## src/rtl/spike_encoder.sv

```systemverilog
// spike_encoder: latches one vector of per-input spike times and replays it
// across a gamma cycle as one-cycle active-low pulses, reporting the current
// tick, an end-of-gamma pulse and the number of spikes emitted per gamma.

`ifndef NUM_SPIKES
`define NUM_SPIKES 4
`endif

// One spike line: holds its latched spike time and flags a match against the
// tick being entered. On load the incoming time is compared directly so that
// tick-0 spikes appear on the first RUN cycle.
module spike_lane #(
  parameter int TIME_BITS = 4
) (
  input  logic                 clk,
  input  logic                 rst,
  input  logic                 load,
  input  logic [TIME_BITS-1:0] load_time,
  input  logic [TIME_BITS-1:0] cmp_tick,
  output logic                 hit
);
  logic [TIME_BITS-1:0] t_q;

  // latched spike time for this line
  always_ff @(posedge clk) begin
    if (rst)       t_q <= '0;
    else if (load) t_q <= load_time;
  end

  assign hit = load ? (load_time == cmp_tick) : (t_q == cmp_tick);
endmodule

module spike_encoder #(
  parameter int NUM_INPUTS = `NUM_SPIKES,
  parameter int TIME_BITS  = 4,
  parameter int GAMMA_LEN  = 8,
  parameter int CNT_BITS   = $clog2(NUM_INPUTS + 1)
) (
  input  logic                            clk,
  input  logic                            rst,
  input  logic                            start,
  input  logic [NUM_INPUTS*TIME_BITS-1:0] spike_times,
  output logic                            ready,
  output logic                            busy,
  output logic [TIME_BITS-1:0]            tick,
  output logic [NUM_INPUTS-1:0]           should_spike_in_l,
  output logic                            gamma_done,
  output logic [CNT_BITS-1:0]             spike_count
);
  localparam logic [TIME_BITS-1:0] LAST = TIME_BITS'(GAMMA_LEN - 1);

  typedef enum logic {IDLE, RUN} state_t;

  state_t                state, state_nxt;
  logic                  last, accept;
  logic [TIME_BITS-1:0]  cmp_tick;
  logic [NUM_INPUTS-1:0] hits;
  logic [CNT_BITS-1:0]   hit_cnt, run_cnt;

  // ready/busy come straight from registered state, no input paths
  assign last  = (state == RUN) && (tick == LAST);
  assign busy  = (state == RUN);
  assign ready = (state == IDLE) || last;

  // FSM state register
  always_ff @(posedge clk) begin
    if (rst) state <= IDLE;
    else     state <= state_nxt;
  end

  // next state, acceptance and the tick that the next cycle will show
  always_comb begin
    state_nxt = state;
    accept    = start && ready;
    cmp_tick  = accept ? '0 : tick + TIME_BITS'(1);
    case (state)
      IDLE: if (start)         state_nxt = RUN;
      RUN:  if (last && !start) state_nxt = IDLE;
      default:                 state_nxt = IDLE;
    endcase
  end

  // per-line time registers and match logic
  for (genvar i = 0; i < NUM_INPUTS; i++) begin : g_lane
    spike_lane #(.TIME_BITS(TIME_BITS)) u_lane (
      .clk       (clk),
      .rst       (rst),
      .load      (accept),
      .load_time (spike_times[i*TIME_BITS +: TIME_BITS]),
      .cmp_tick  (cmp_tick),
      .hit       (hits[i])
    );
  end

  // number of lines spiking on the tick being entered
  always_comb begin
    hit_cnt = '0;
    for (int i = 0; i < NUM_INPUTS; i++) hit_cnt = hit_cnt + CNT_BITS'(hits[i]);
  end

  // registered tick, pulses, running count and end-of-gamma count
  always_ff @(posedge clk) begin
    if (rst) begin
      tick              <= '0;
      should_spike_in_l <= '1;
      gamma_done        <= 1'b0;
      spike_count       <= '0;
      run_cnt           <= '0;
    end else begin
      gamma_done <= 1'b0;
      if (accept) begin
        // new gamma (from IDLE or back-to-back on the last tick)
        tick              <= '0;
        should_spike_in_l <= ~hits;
        run_cnt           <= hit_cnt;
      end else if (busy && !last) begin
        tick              <= cmp_tick;
        should_spike_in_l <= ~hits;
        run_cnt           <= run_cnt + hit_cnt;
        if (cmp_tick == LAST) begin
          gamma_done  <= 1'b1;
          spike_count <= run_cnt + hit_cnt;
        end
      end else begin
        // idle or leaving the last tick: lines high, tick holds
        should_spike_in_l <= '1;
      end
    end
  end
endmodule

```

## config.mk

```make
export PLATFORM = asap7
export DESIGN_NAME = spike_encoder
export DESIGN_NICKNAME = d
export VERILOG_FILES = /design/src/rtl/spike_encoder.sv
export SDC_FILE = /design/constraint.sdc
export NUM_CORES = 1
export LEC_CHECK = 0
export BUFFER_PORTS_ARGS = -buffer_cell BUFx2_ASAP7_75t_R
export CAP_MARGIN = 25
export CELL_PAD_IN_SITES_DETAIL_PLACEMENT = 1
export CELL_PAD_IN_SITES_GLOBAL_PLACEMENT = 2
export CORE_MARGIN = 1.2
export CORE_UTILIZATION = 40
export CORNER = WC
export DETAILED_ROUTE_END_ITERATION = 8
export PLACE_DENSITY = 0.88
export SLEW_MARGIN = 20
export SYNTH_ARGS = -nofsm -noshare
export SYNTH_HDL_FRONTEND = slang
export SYNTH_SLANG_ARGS = --single-unit
```

## constraint.sdc

```tcl
# times in ps, capacitances in fF
create_clock -name clk -period 2260 [get_ports clk]
set_clock_uncertainty 5 [all_clocks]
set_input_delay 226 -clock clk [delete_from_list [all_inputs] [get_ports clk]]
set_output_delay 226 -clock clk [all_outputs]
set_load 10 [all_outputs]
```

Word level (Yosys, flattened, before mapping):

Cells that the tools add are included.

* register bits after elaboration: 32
* word-level logic and storage cells: 53

* add/sub/neg operators: 5
* equal/unequal tests: 10
* multiplexer cells: 13
* bitwise logic cells: 4
* reductions and logical operators: 11

Operator list (number)
* 4-bit == test: 8
* 4-bit two-way mux: 3
* 4-bit by 3-bit == test with 1-bit output (second input constant): 2
* 1-bit two-way mux: 7
* 3-bit two-way mux: 2
* 4-bit by 1-bit adder with 4-bit output (second input constant): 1
* 1-bit logical AND: 4
* 4-bit NOT: 1
* 2-bit by 1-bit adder with 3-bit output: 1
* 3-bit by 1-bit adder with 3-bit output: 1
* 3-bit adder: 1
* 1-bit NOT: 3
* 3-bit AND reduction: 1
* 3-bit OR reduction: 1
* 1-bit by 1-bit adder with 2-bit output: 1
* 1-bit logical NOT: 2
* 1-bit case mux with 2 select lines: 1
* 2-bit nonzero test: 1
* 2-bit OR reduction: 1
* 1-bit logical OR: 1

Longest topological paths before layout:

Gate-level depths: netlist (run 1).

* word-level depth: 13
* gate-level depth with buffers: 21
* depth with buffers taken out: 19

By module:

From an unflattened synthesis (run 1), not the netlist that was laid out.

* cells, all modules: 193
* area, all modules: 26.011 um2

Modules (own cells, without submodules)
* spike_encoder: times used 1, cells an instance 105, area an instance 13.239 um2
* spike_lane: times used 4, cells an instance 22, area an instance 3.193 um2

Least setup slack after synthesis (run 1):

OpenSTA, ideal clock, no wires.

* path kind: input -> register
* start point: input port start
* end point: register run_cnt[2]
* setup time: 28.3 ps
* arrival: 1067.6 ps
* required time: 2226.7 ps
* setup slack: 1159.1 ps
* stages on the path: 16
* path buffers: 2
* cell sequence: BUFx2 NAND2x1 BUFx2 OA21x2 XNOR2x2 NOR3x1 FAx1 INVx1 AND4x2 XNOR2x1 FAx1 OR3x1 INVx1 AND5x1 OA21x2 OR3x1

* word-level cells in the longest chain between the ends: 10
* elaborated cells on any way between the ends: 21
* those cells by class: add/sub (4); eq/ne (8); mux (7); reduce/logical (2)

Ends and longest elaborated chain
* from (decl): line 41 `input logic start,`
* 1-bit logical AND (*): line 74 `accept = start && ready;`
* 4-bit two-way mux: line 75 `cmp_tick = accept ? '0 : tick + TIME_BITS'(1);`
* 4-bit == test: line 30 `assign hit = load ? (load_time == cmp_tick) : (t_q == cmp_tick);`
* 1-bit two-way mux: line 30
* 1-bit by 1-bit adder with 2-bit output: line 98 `for (int i = 0; i < NUM_INPUTS; i++) hit_cnt = hit_cnt + CNT_BITS'(hits[i]);`
* 2-bit by 1-bit adder with 3-bit output: line 98
* 3-bit by 1-bit adder with 3-bit output: line 98
* 3-bit adder: line 119 `run_cnt <= run_cnt + hit_cnt;`
* 3-bit two-way mux: line 116 `end else if (busy && !last) begin`
* 3-bit two-way mux: line 111 `if (accept) begin`
* to (signal assigned): line 115 `run_cnt <= hit_cnt;`
* to (signal assigned): line 119
* to (decl): line 58 `logic [CNT_BITS-1:0] hit_cnt, run_cnt;`

Every way passes the cells marked *; elsewhere a longest branch is shown, timed or not. The select of a mux whose other input is x is not followed.
A chain may end at the register's enable or synchronous reset.

Worst setup path after layout (run 1):

* start point: register tick[0]
* end point: register run_cnt[2]

* word-level cells in the longest chain between the ends: 13
* elaborated cells on any way between the ends: 27
* those cells by class: add/sub (5); eq/ne (9); mux (7); reduce/logical (6)

Ends and longest elaborated chain
* from (decl): line 45 `output logic [TIME_BITS-1:0] tick,`
* from (signal assigned): line 117 `tick <= cmp_tick;`
* branches (longest 13 deep; another with 4-bit by 1-bit adder with 4-bit output)

Parallel ways; which one is timed is not known. The select of a mux whose other input is x is not followed.

==> metrics.md, run 1 <==
| Metric | Value |
|---|---|
| Largest net degree at the start of global routing | `24` |
| Setup ws final | `1054 ps` |
| Share of cells above drive strength 1 | `41.1%` |
| Worst path cell trace | `OR3x1, OA21x2, INVx4, NAND2x1, BUFx2, OA33x2, NOR3x1, FAx1, BUFx2, INVx1, AO31x2, OAI21x1, NOR2x1, FAx1, OR3x1, INVx1, AND5x1, OA21x2, OR3x1` |
| Clk root buf | `BUFx2` |
| Slowest CP cell | `DFFHQNx1` |
| Port bufs | `32` |
| Min-Delay Path Class | `reg2reg` |
| Slew @ Worst Pin | `215 ps` |
| Simple-gate share of the synthesized area | `29.7%` |
| Post-route cell area | `33.1 µm²` |
| TritonRoute pass-1 iters | `3` |
| Cell taking the most area after synthesis | `DFFHQNx1` |
| Via count | `2104` |
| RSZ-0062 raised after global routing | `false` |
| Post-DRT Antenna Nets | `0` |
| Startpoint types | `register` |
| Largest stage delay, worst path | `166 ps` |
| CP delay by family, top | `simple AND/OR/NAND/NOR gates` |
| Post-synthesis adder-cell area fraction | `1.36%` |
| Clk slew on worst S/H paths | `50 ps` |
| Crit path kind | `reg2reg` |
| Finished Core Util | `46.1%` |
| Synthesized Nets | `264` |
| Starting Density | `41.6%` |
| Commonest cells in the netlist | `DFFHQNx1, INVx1, NAND2x1` |
| WL final | `617 µm` |
| Clk Latency, worst-skew pair | `78 ps` |
| # DRC | `0` |
| Pwr/cell area | `980 nW/µm²` |
| Final Net Count | `283` |
| Fmax | `829 MHz` |
| Syn_area_per_cell | `0.123 µm²` |
| Tmin final | `1206 ps` |
| Hold-fix buffers at CTS | `0` |
| Setup crit end kind | `register` |
| Setup TNS | `0 ps` |
| DR WL/cell | `1.90 µm` |
| Yosys synthesis warning count | `1` |
| N_diodes | `0` |
| Grt ovf | `0` |
| Area contributors post-synth | `DFFHQNx1, NAND2x1, XNOR2x2, OA211x2, OR3x1` |
| Global placer's final weighted congestion | `0.557` |
| Synth Instances | `243` |
| Max Cap Violations | `0` |
| CTS resizes | `0` |
| Final Hold Viols | `0` |
| Die extent in y | `11.0 µm` |
| Share of the yosys chip area belonging to registers | `31.2%` |
| Hold Worst Slack | `111 ps` |
| Asr flop ratio synth | `0%` |
| Crit path max fanout | `16` |
| XOR/XNOR share of the synthesized area | `8.09%` |
| Count of state elements after synthesis | `32` |
| First-pass GRT wire length | `999 µm` |
| Critical path buffer and inverter count | `5` |
| Worst Path Arrival | `1260 ps` |
| Starting DRT DRC Count | `51` |
| Most used flip-flop cell after synthesis | `DFFHQNx1` |
| Place WS | `1066 ps` |
| VDD IR-drop max | `0.000229 V` |
| CTS tree | `done` |
| Sink Count | `32` |
| TritonCTS Buffers | `5` |
| Final setup fails | `0` |
| Gr usage total | `6.33%` |
| Placed inst area | `32.4 µm²` |
| Synthesized cell area | `29.9 µm²` |
| # rows | `31` |
| Pins Over Slew Limit | `0` |
| Cell repeated most along the worst path | `OR3x1` |
| H-tree levels | `2` |
| Status | `finished, final reports clean` |
| Die X | `11.0 µm` |
| WP data required | `2314 ps` |
| Library cells used by synthesis | `35` |
| Leakage | `384 nW` |
| Area added between synthesis and finish | `10.7%` |
| Worst slew margin | `32.9%` |
| Vias in the first global route | `2092` |
| Core area | `71.9 µm²` |
| Die ar. | `122 µm²` |
| Final Cycle Share | `53.4%` |
| Largest family of logic cells by synthesized area | `simple AND/OR/NAND/NOR gates` |
| Boundary Pins | `33` |
| Most frequent cell after synthesis | `DFFHQNx1` |
| Vias per std cell | `6.47` |
| Compound-Gate Fraction of Synth Area | `19.1%` |
| Setup Buffers After CTS | `0` |
| Bufs on Longest Clock Path | `2` |
| Top cell type's share of synthesized area | `31.2%` |
| Half-perimeter wire length after placement | `469 µm` |
## sequential cells by signal, indices dropped and copies added, names as in the netlist
signal,cells
tick,4
g_lane.u_lane.t_q,16
busy,1
run_cnt,3
gamma_done,1
spike_count,3
should_spike_in_l,4
## per-layer routing
metal  GRT usage (%)  up-vias  routed length [µm]
M1                 -      852                   -
M2              14.9     1134                 261
M3              12.4       99                 297
M4              1.86       19                  44
M5              1.52        0                  13
M6                 0        0                   0
M7                 0        -                   0
## area by class of cell
| cell class | count | area [µm²] |
|---|---|---|
| fill | 519 | 38.8 |
| multi-input combinational | 159 | 17.4 |
| sequential | 32 | 9.33 |
| timing repair buffer | 34 | 2.48 |
| tap | 62 | 1.81 |
| inverter | 30 | 1.39 |
| clock buffer | 7 | 0.598 |
| clock inverter | 1 | 0.0729 |
## power by group
part,switching (W),internal (W),leakage (nW)
Combinational,0.00000511,0.00000424,286
Clock,0.00000476,0.00000317,9.55
Sequential,0.000000688,0.0000141,89.1
Total,0.0000106,0.0000215,384
## tightest hold or removal path, cell delays in order (launching register included)
cell      delay [ps]
DFFHQNx1          79
INVx1             15
OA211x2           48
## worst paths after layout
kind / start / endpoint / slack [ps] / cells after the start
worst min register to register: spike_count[1] / spike_count[1] / 111 / 2
worst max register to register: tick[0] / run_cnt[2] / 1054 / 19
worst max-delay path: tick[0] / run_cnt[2] / 1054 / 19
worst min-delay path: spike_count[1] / spike_count[1] / 111 / 2
## cell families after synthesis
kind of cell	count (synthesis)
AND/OR/NAND/NOR	94
buffers and inverters	52
AO/OA/AOI/OAI	48
flip-flops	32
XOR/XNOR	15
adder cells (fa/ha/maj)	2
## metrics by stage
step / power (W) / std cells
floorplan: 0.0000239 / 243
finish: 0.0000324 / 325
detailed placement: 0.0000251 / 317
CTS: 0.0000326 / 325
global route: 0.0000336 / 325
global placement: 0.0000250 / 317
## cell usage in the layout (no fill, tap or decap), types with 3 or more instances in the layout
cell type,count
BUFx2,39
DFFHQNx1,32
INVx1,27
NAND2x1,25
OR3x1,17
OA211x2,15
OA21x2,11
NOR2x1,11
XNOR2x2,11
AND3x1,10
AND2x2,10
OR4x1,9
AO21x1,6
NOR3x1,5
XOR2x2,3
AO32x1,3
AOI21x1,3
Power figures use the tool's default switching activity.
==> inputs of run 2 (changes only) <==
- ABC_AREA: unset -> 1
- CORE_UTILIZATION: 40 -> 37
- PLACE_DENSITY: 0.88 -> 0.82
- clock period: 2260 -> 1250 ps (I/O delays scaled with it)
==> metrics.md, run 2 <==
| Metric | Value |
|---|---|
| Core area | `81.8 µm² (+14%)` |
| Largest regs | `g_lane.u_lane.t_q (16), should_spike_in_l (4), tick (4)` |
| Status | `finished, final reports clean` |
| Yosys synthesis warning count | `1 (unchanged)` |
| Setup Buffers After CTS | `0 (unchanged)` |
| Final Hold Viols | `0 (unchanged)` |
| Max Cap Violations | `0 (unchanged)` |
| Pins Over Slew Limit | `0 (unchanged)` |
| CTS resizes | `0 (unchanged)` |
| Placed inst area | `35.1 µm² (+8.0%)` |
| Final Net Count | `308 (+8.8%)` |
| TritonCTS Buffers | `5 (unchanged)` |
| Syn_area_per_cell | `0.123 µm² (-0.28%)` |
| Final Cycle Share | `89.1% (+36 points)` |
| Place WS | `118 ps (-947 ps)` |
| Setup TNS | `0 ps (unchanged)` |
| Setup ws final | `137 ps (-917 ps)` |
| Most frequent cells in the layout | `BUFx2, NOR2x1, INVx1, DFFHQNx1` |
| H-tree levels | `2 (unchanged)` |
| Reg with most FFs | `g_lane.u_lane.t_q` |
| Area added between synthesis and finish | `12.1%` |
| FILL cells | `544 (+4.8%)` |
| Worst slew margin | `35.2% (+2.3 points)` |
| Synthesized Nets | `280 (+6.1%)` |
| Pwr/cell area | `1740 nW/µm² (+78%)` |
| Gr usage total | `5.94% (-0.39 points)` |
| Global placer's final weighted congestion | `0.549 (-1.4%)` |
| Die X | `11.7 µm (+5.6%)` |
| Bufs on Longest Clock Path | `2 (unchanged)` |
| Port bufs | `32 (unchanged)` |
| Largest net degree at the start of global routing | `27 (+13%)` |
| Share of the yosys chip area belonging to registers | `29.3% (-1.8 points)` |
| Hold-fix buffers at CTS | `0 (unchanged)` |
| R2r startpoint | `tick[0]` |
| Boundary Pins | `33 (unchanged)` |
| Post-route cell area | `35.6 µm² (+7.7%)` |
| Final setup fails | `0 (unchanged)` |
| Sink Count | `32 (unchanged)` |
| Commonest cells in the netlist | `NOR2x1, DFFHQNx1, INVx1` |
| RSZ-0062 raised after global routing | `false` |
| Area contributors post-synth | `DFFHQNx1, NOR2x1, OAI21x1, AOI21x1, NAND2x1` |
| Post-DRT Antenna Nets | `0 (unchanged)` |
| Startpoint types | `register` |
| Die ar. | `136 µm² (+12%)` |
| Leakage | `387 nW (+0.67%)` |
| First-pass GRT wire length | `1.04 mm (+3.6%)` |
| Synth Instances | `259 (+6.6%)` |
| # DRC | `0 (unchanged)` |
| Most frequent cell after synthesis | `NOR2x1` |
| Setup crit end kind | `register` |
| DR WL/cell | `1.73 µm (-8.8%)` |
| Worst path cell trace | `NOR2x2, INVx2, OAI21x1, NAND2x2, NOR2x1, AO21x1, NAND2x1, OA21x2, AND4x1, FAx1, INVx1, NAND3x2, AND3x1, FAx1, XOR2x2, INVx1, AOI21x1, OAI21x1, AOI21x1` |
| N_diodes | `0 (unchanged)` |
| Multi-input gate area | `19.5 µm² (+12%)` |
| Clk root buf | `BUFx2` |
| Share of cells above drive strength 1 | `27.9% (-13 points)` |
| WP data required | `1296 ps (-1018 ps)` |
| TritonRoute pass-1 iters | `2 (-1)` |
| Asr flop ratio synth | `0% (unchanged)` |
| Via count | `2074 (-1.4%)` |
| Crit path max fanout | `26 (+10)` |
| Die extent in y | `11.7 µm (+5.6%)` |
| # rows | `33 (+6.5%)` |
| Largest stage delay, worst path | `163 ps (-3 ps)` |
| WL final | `611 µm (-0.97%)` |
| Crit path kind | `reg2reg` |
| Starting DRT DRC Count | `55 (+7.8%)` |
| Starting Density | `38.9% (-2.8 points)` |
| Hold Worst Slack | `94.4 ps (-16.4 ps)` |
| Tmin final | `1113 ps (-92.9 ps)` |
| VDD IR-drop max | `0.000345 V (+50%)` |
| Vias per std cell | `5.88 (-9.2%)` |
| Synthesized cell area | `31.8 µm² (+6.3%)` |
| Register area | `9.33 µm² (unchanged)` |
| Clk slew on worst S/H paths | `45 ps (-4 ps)` |
| Half-perimeter wire length after placement | `489 µm (+4.4%)` |
| Slowest CP cell | `FAx1` |
| Most used flip-flop cell after synthesis | `DFFHQNx1` |
| Hold path cells | `2 (unchanged)` |
| Grt ovf | `0 (unchanged)` |
| CTS tree | `done` |
| Max reg flops | `16 (unchanged)` |
| Worst r2r path cells | `19 (unchanged)` |
| Fmax | `898 MHz (+8.3%)` |
| Library cells used by synthesis | `28 (-20%)` |
| Count of state elements after synthesis | `32 (unchanged)` |
| Internal reg-to-reg setup slack | `137 ps (-917 ps)` |
| Cell taking the most area after synthesis | `DFFHQNx1` |
| Min-Delay Path Class | `reg2reg` |
| Worst Path Arrival | `1160 ps (-100 ps)` |
| Hold_sp | `spike_count[0]` |
| Reg-to-reg endpoint | `run_cnt[2]` |
| Clk Latency, worst-skew pair | `76 ps (about the same)` |
| Vias in the first global route | `2132 (+1.9%)` |
| Top cell type's share of synthesized area | `29.3% (-1.8 points)` |
| Most common cell after layout, fill and taps aside | `BUFx2` |
| Hold endpoint | `spike_count[0]` |
| Slew @ Worst Pin | `207 ps (-7.38 ps)` |
[run 2: cell types whose count changed after synthesis, sizes merged, moves of 10 or more]
| cell | delta |
|---|---|
| NOR2 | +30 |
| OAI21 | +19 |
| AOI21 | +17 |
| OR3 | -16 |
| OA211 | -13 |
| XNOR2 | -12 |
| AO21 | +10 |
| OR4 | -10 |
[run 2: through the flow]
stage	cells	total power [W]	utilization (%)
after floorplan	259	0.0000471	-
after global placement	346	0.0000497	42.9
after detailed placement	346	0.0000498	42.9
after CTS	353	0.0000626	43.6
after global routing	353	0.0000646	43.6
final	353	0.0000621	43.6
[run 2: cell type report]
type | count | share of cell area [%]
timing repair buffer | 35 | 7.16
tap | 66 | 5.40
inverter | 37 | 4.95
multi-input combinational | 176 | 54.6
clock buffer | 7 | 1.68
sequential | 32 | 26.2
[run 2: worst max path at each step]
stage            start             end  slack (ps)
2_1_floorplan  tick[2]  spike_count[2]         171
3_3_place_gp     start  spike_count[2]         139
3_5_place_dp     start  spike_count[2]         118
4_1_cts        tick[0]  spike_count[2]         127
5_1_grt        tick[0]      run_cnt[2]          70
6_report       tick[0]      run_cnt[2]         137
[run 2: critical path, delay by kind of cell, from the launching register on]
family	cells	cell delay, ps
adder cells (fa/ha/maj)	2	198
XOR/XNOR	1	62
AND/OR/NAND/NOR	7	392
AO/OA/AOI/OAI	6	188
buffers and inverters	3	116
flip-flops	1	122
[run 2: cell families (layout without fill, tap and decap cells)]
group	count (synthesis)	after routing	synth area share [%]
simple gates	91	91	29.6
xor+xnor	10	10	5.04
flops	32	32	29.3
buf+inv	51	79	9.40
fa+ha+maj	2	2	1.28
compound gates	73	73	25.3
[run 2: power by group]
group          leakage [nW]   total, W  internal (W)  switching, W
Combinational           289  0.0000219    0.00000799     0.0000137
Clock                  8.49  0.0000134    0.00000546    0.00000797
Sequential             89.1  0.0000267     0.0000257   0.000000974
Total                   387  0.0000621     0.0000391     0.0000226
[run 2: per-layer routing]
metal	global-route usage, %	routed length, µm	up-vias
M5	1.79	18	0
M4	1.65	28	20
M7	0	0	-
M2	13.8	273	1112
M6	0	0	0
M1	-	-	880
M3	11.6	291	62
==> inputs of run 3 (changes only) <==
- BUFFER_PORTS_ARGS: -buffer_cell BUFx2_ASAP7_75t_R -> -buffer_cell BUFx4_ASAP7_75t_R
- CORE_ASPECT_RATIO: unset -> 1.2
==> metrics.md, run 3 (same netlist as run 2, synthesis figures left out) <==
| Metric | Value |
|---|---|
| TritonRoute pass-1 iters | `3 (+1)` |
| Starting Density | `38.0% (-0.85 points)` |
| Hold_sp | `rst` |
| Most common cell after layout, fill and taps aside | `NOR2x1` |
| Slew @ Worst Pin | `214 ps (+6.98 ps)` |
| Setup TNS | `0 ps (unchanged)` |
| Hold-fix buffers at CTS | `0 (unchanged)` |
| Fmax | `892 MHz (-0.68%)` |
| Sink Count | `32 (unchanged)` |
| Most frequent cells in the layout | `NOR2x1, INVx1, DFFHQNx1, BUFx4` |
| Grt ovf | `0 (unchanged)` |
| Final Net Count | `308 (unchanged)` |
| Largest stage delay, worst path | `169 ps (+6 ps)` |
| Max reg flops | `16 (unchanged)` |
| Setup ws final | `129 ps (-7.57 ps)` |
| Vias per std cell | `5.80 (-1.4%)` |
| Die ar. | `136 µm² (+0.13%)` |
| M2 wire length | `238 µm (-13%)` |
| Critical path buffer and inverter count | `3 (unchanged)` |
| VDD IR-drop max | `0.000402 V (+17%)` |
| Starting DRT DRC Count | `22 (-60%)` |
| DR WL/cell | `1.69 µm (-2.6%)` |
| Crit path kind | `reg2reg` |
| Min-Delay Path Class | `in2reg` |
| Clk root buf | `BUFx2` |
| Final setup fails | `0 (unchanged)` |
| Reg with most FFs | `g_lane.u_lane.t_q` |
| # DRC | `0 (unchanged)` |
| Post-DRT Antenna Nets | `0 (unchanged)` |
| Place WS | `138 ps (+19.6 ps)` |
| CP delay by family, top | `simple AND/OR/NAND/NOR gates` |
| Largest regs | `g_lane.u_lane.t_q (16), should_spike_in_l (4), tick (4)` |
| RSZ-0062 raised after global routing | `false` |
| Area added between synthesis and finish | `16.1%` |
| Share of cells above drive strength 1 | `28.1% (+0.25 points)` |
| Tmin final | `1121 ps (+7.57 ps)` |
| Max Cap Violations | `0 (unchanged)` |
| WL final | `610 µm (-0.16%)` |
| Pwr/cell area | `1740 nW/µm² (about the same)` |
| Die extent in y | `12.6 µm (+7.6%)` |
| Half-perimeter wire length after placement | `495 µm (+1.2%)` |
| Final Hold Viols | `0 (unchanged)` |
| Via count | `2098 (+1.2%)` |
| Final Cycle Share | `89.7% (+0.61 points)` |
| TritonCTS Buffers | `5 (unchanged)` |
| Global placer's final weighted congestion | `0.545 (-0.71%)` |
| Leakage | `421 nW (+8.9%)` |
| Startpoint types | `register` |
| Status | `finished, final reports clean` |
| Gr usage total | `5.79% (-0.15 points)` |
| H-tree levels | `2 (unchanged)` |
| Worst slew margin | `33.0% (-2.2 points)` |
| Clk Latency, worst-skew pair | `79 ps (+3 ps)` |
| Setup crit end kind | `register` |
| Boundary Pins | `33 (unchanged)` |
| Worst path cell trace | `NOR2x2, INVx2, OAI21x1, NAND2x2, NOR2x1, AO21x1, NAND2x1, OA21x2, AND4x1, FAx1, INVx1, NAND3x2, AND3x1, FAx1, XOR2x2, INVx1, AOI21x1, NOR2x1, AOI21x1` |
| # rows | `37 (+12%)` |
| CP startpoint | `tick[0]` |
| Port bufs | `32 (unchanged)` |
| Die X | `10.9 µm (-6.9%)` |
| Largest net degree at the start of global routing | `27 (unchanged)` |
| N_diodes | `0 (unchanged)` |
| Core area | `83.6 µm² (+2.2%)` |
| DR WL M4 | `27 µm (-3.6%)` |
| Pins Over Slew Limit | `0 (unchanged)` |
| CTS resizes | `0 (unchanged)` |
| CTS tree | `done` |
| Worst Path Arrival | `1172 ps (+12 ps)` |
| R2r startpoint | `tick[0]` |
| Crit path max fanout | `26 (unchanged)` |
| Vias in the first global route | `2152 (+0.94%)` |
| Slowest CP cell | `FAx1` |
| WP data required | `1301 ps (+4 ps)` |
| Clk slew on worst S/H paths | `50 ps (+5 ps)` |
| Setup Buffers After CTS | `0 (unchanged)` |
| Bufs on Longest Clock Path | `2 (unchanged)` |
| First-pass GRT wire length | `1.01 mm (-2.1%)` |
| M3 wire length | `322 µm (+11%)` |
| FILL cells | `555 (+2.0%)` |
==> run 3: cell count changes in the layout (fill, tap and decap cells not counted) <==
cell	delta
BUFx4f	-2
BUFx2	-31
BUFx10	+1
BUFx4	+32
INVx3	+1
==> run 3: worst paths after layout <==
kind | to | slack [ps] | cells past startpoint
setup / recovery | spike_count[2] | 129 | 19
hold / removal | run_cnt[0] | 92 | 2
setup reg to reg | spike_count[2] | 129 | 19
hold reg to reg | spike_count[2] | 93 | 2
==> run 3: area by class of cell <==
type / instances / area [µm²] / share of cell area, %
clock buffer: 7 / 0.642 / 1.74
inverter: 37 / 1.76 / 4.78
sequential: 32 / 9.33 / 25.3
timing repair buffer: 35 / 3.48 / 9.44
multi-input combinational: 176 / 19.5 / 52.7
clock inverter: 1 / 0.0729 / 0.197
tap: 74 / 2.16 / 5.84
==> run 3: report_power, final <==
group	internal [W]	switching [W]	leakage, nW
combinational	0.00000865	0.0000137	321
sequential	0.0000257	0.000000963	89.1
clock	0.00000668	0.00000830	11.0
==> run 3: per-stage QoR <==
step | instance area, µm² | std cells | hold slack [ps] | util (%) | power [W]
4_1_cts | 36.9 | 362 | 90.1 | 44.2 | 0.0000649
5_1_grt | 36.9 | 362 | 86.9 | 44.2 | 0.0000669
3_3_place_gp | 36.2 | 354 | 93.6 | 43.3 | 0.0000504
6_report | 36.9 | 362 | 92.2 | 44.2 | 0.0000644
3_5_place_dp | 36.2 | 354 | 96.1 | 43.3 | 0.0000505
2_1_floorplan | 31.8 | 259 | 90.2 | - | 0.0000471
==> run 3: routing by layer <==
| metal | share of wire, % | track usage, % |
|---|---|---|
| M7 | 0 | 0 |
| M4 | 4.4 | 1.66 |
| M6 | 0 | 0 |
| M2 | 39 | 11.0 |
| M5 | 3.6 | 2.42 |
| M3 | 53 | 12.8 |
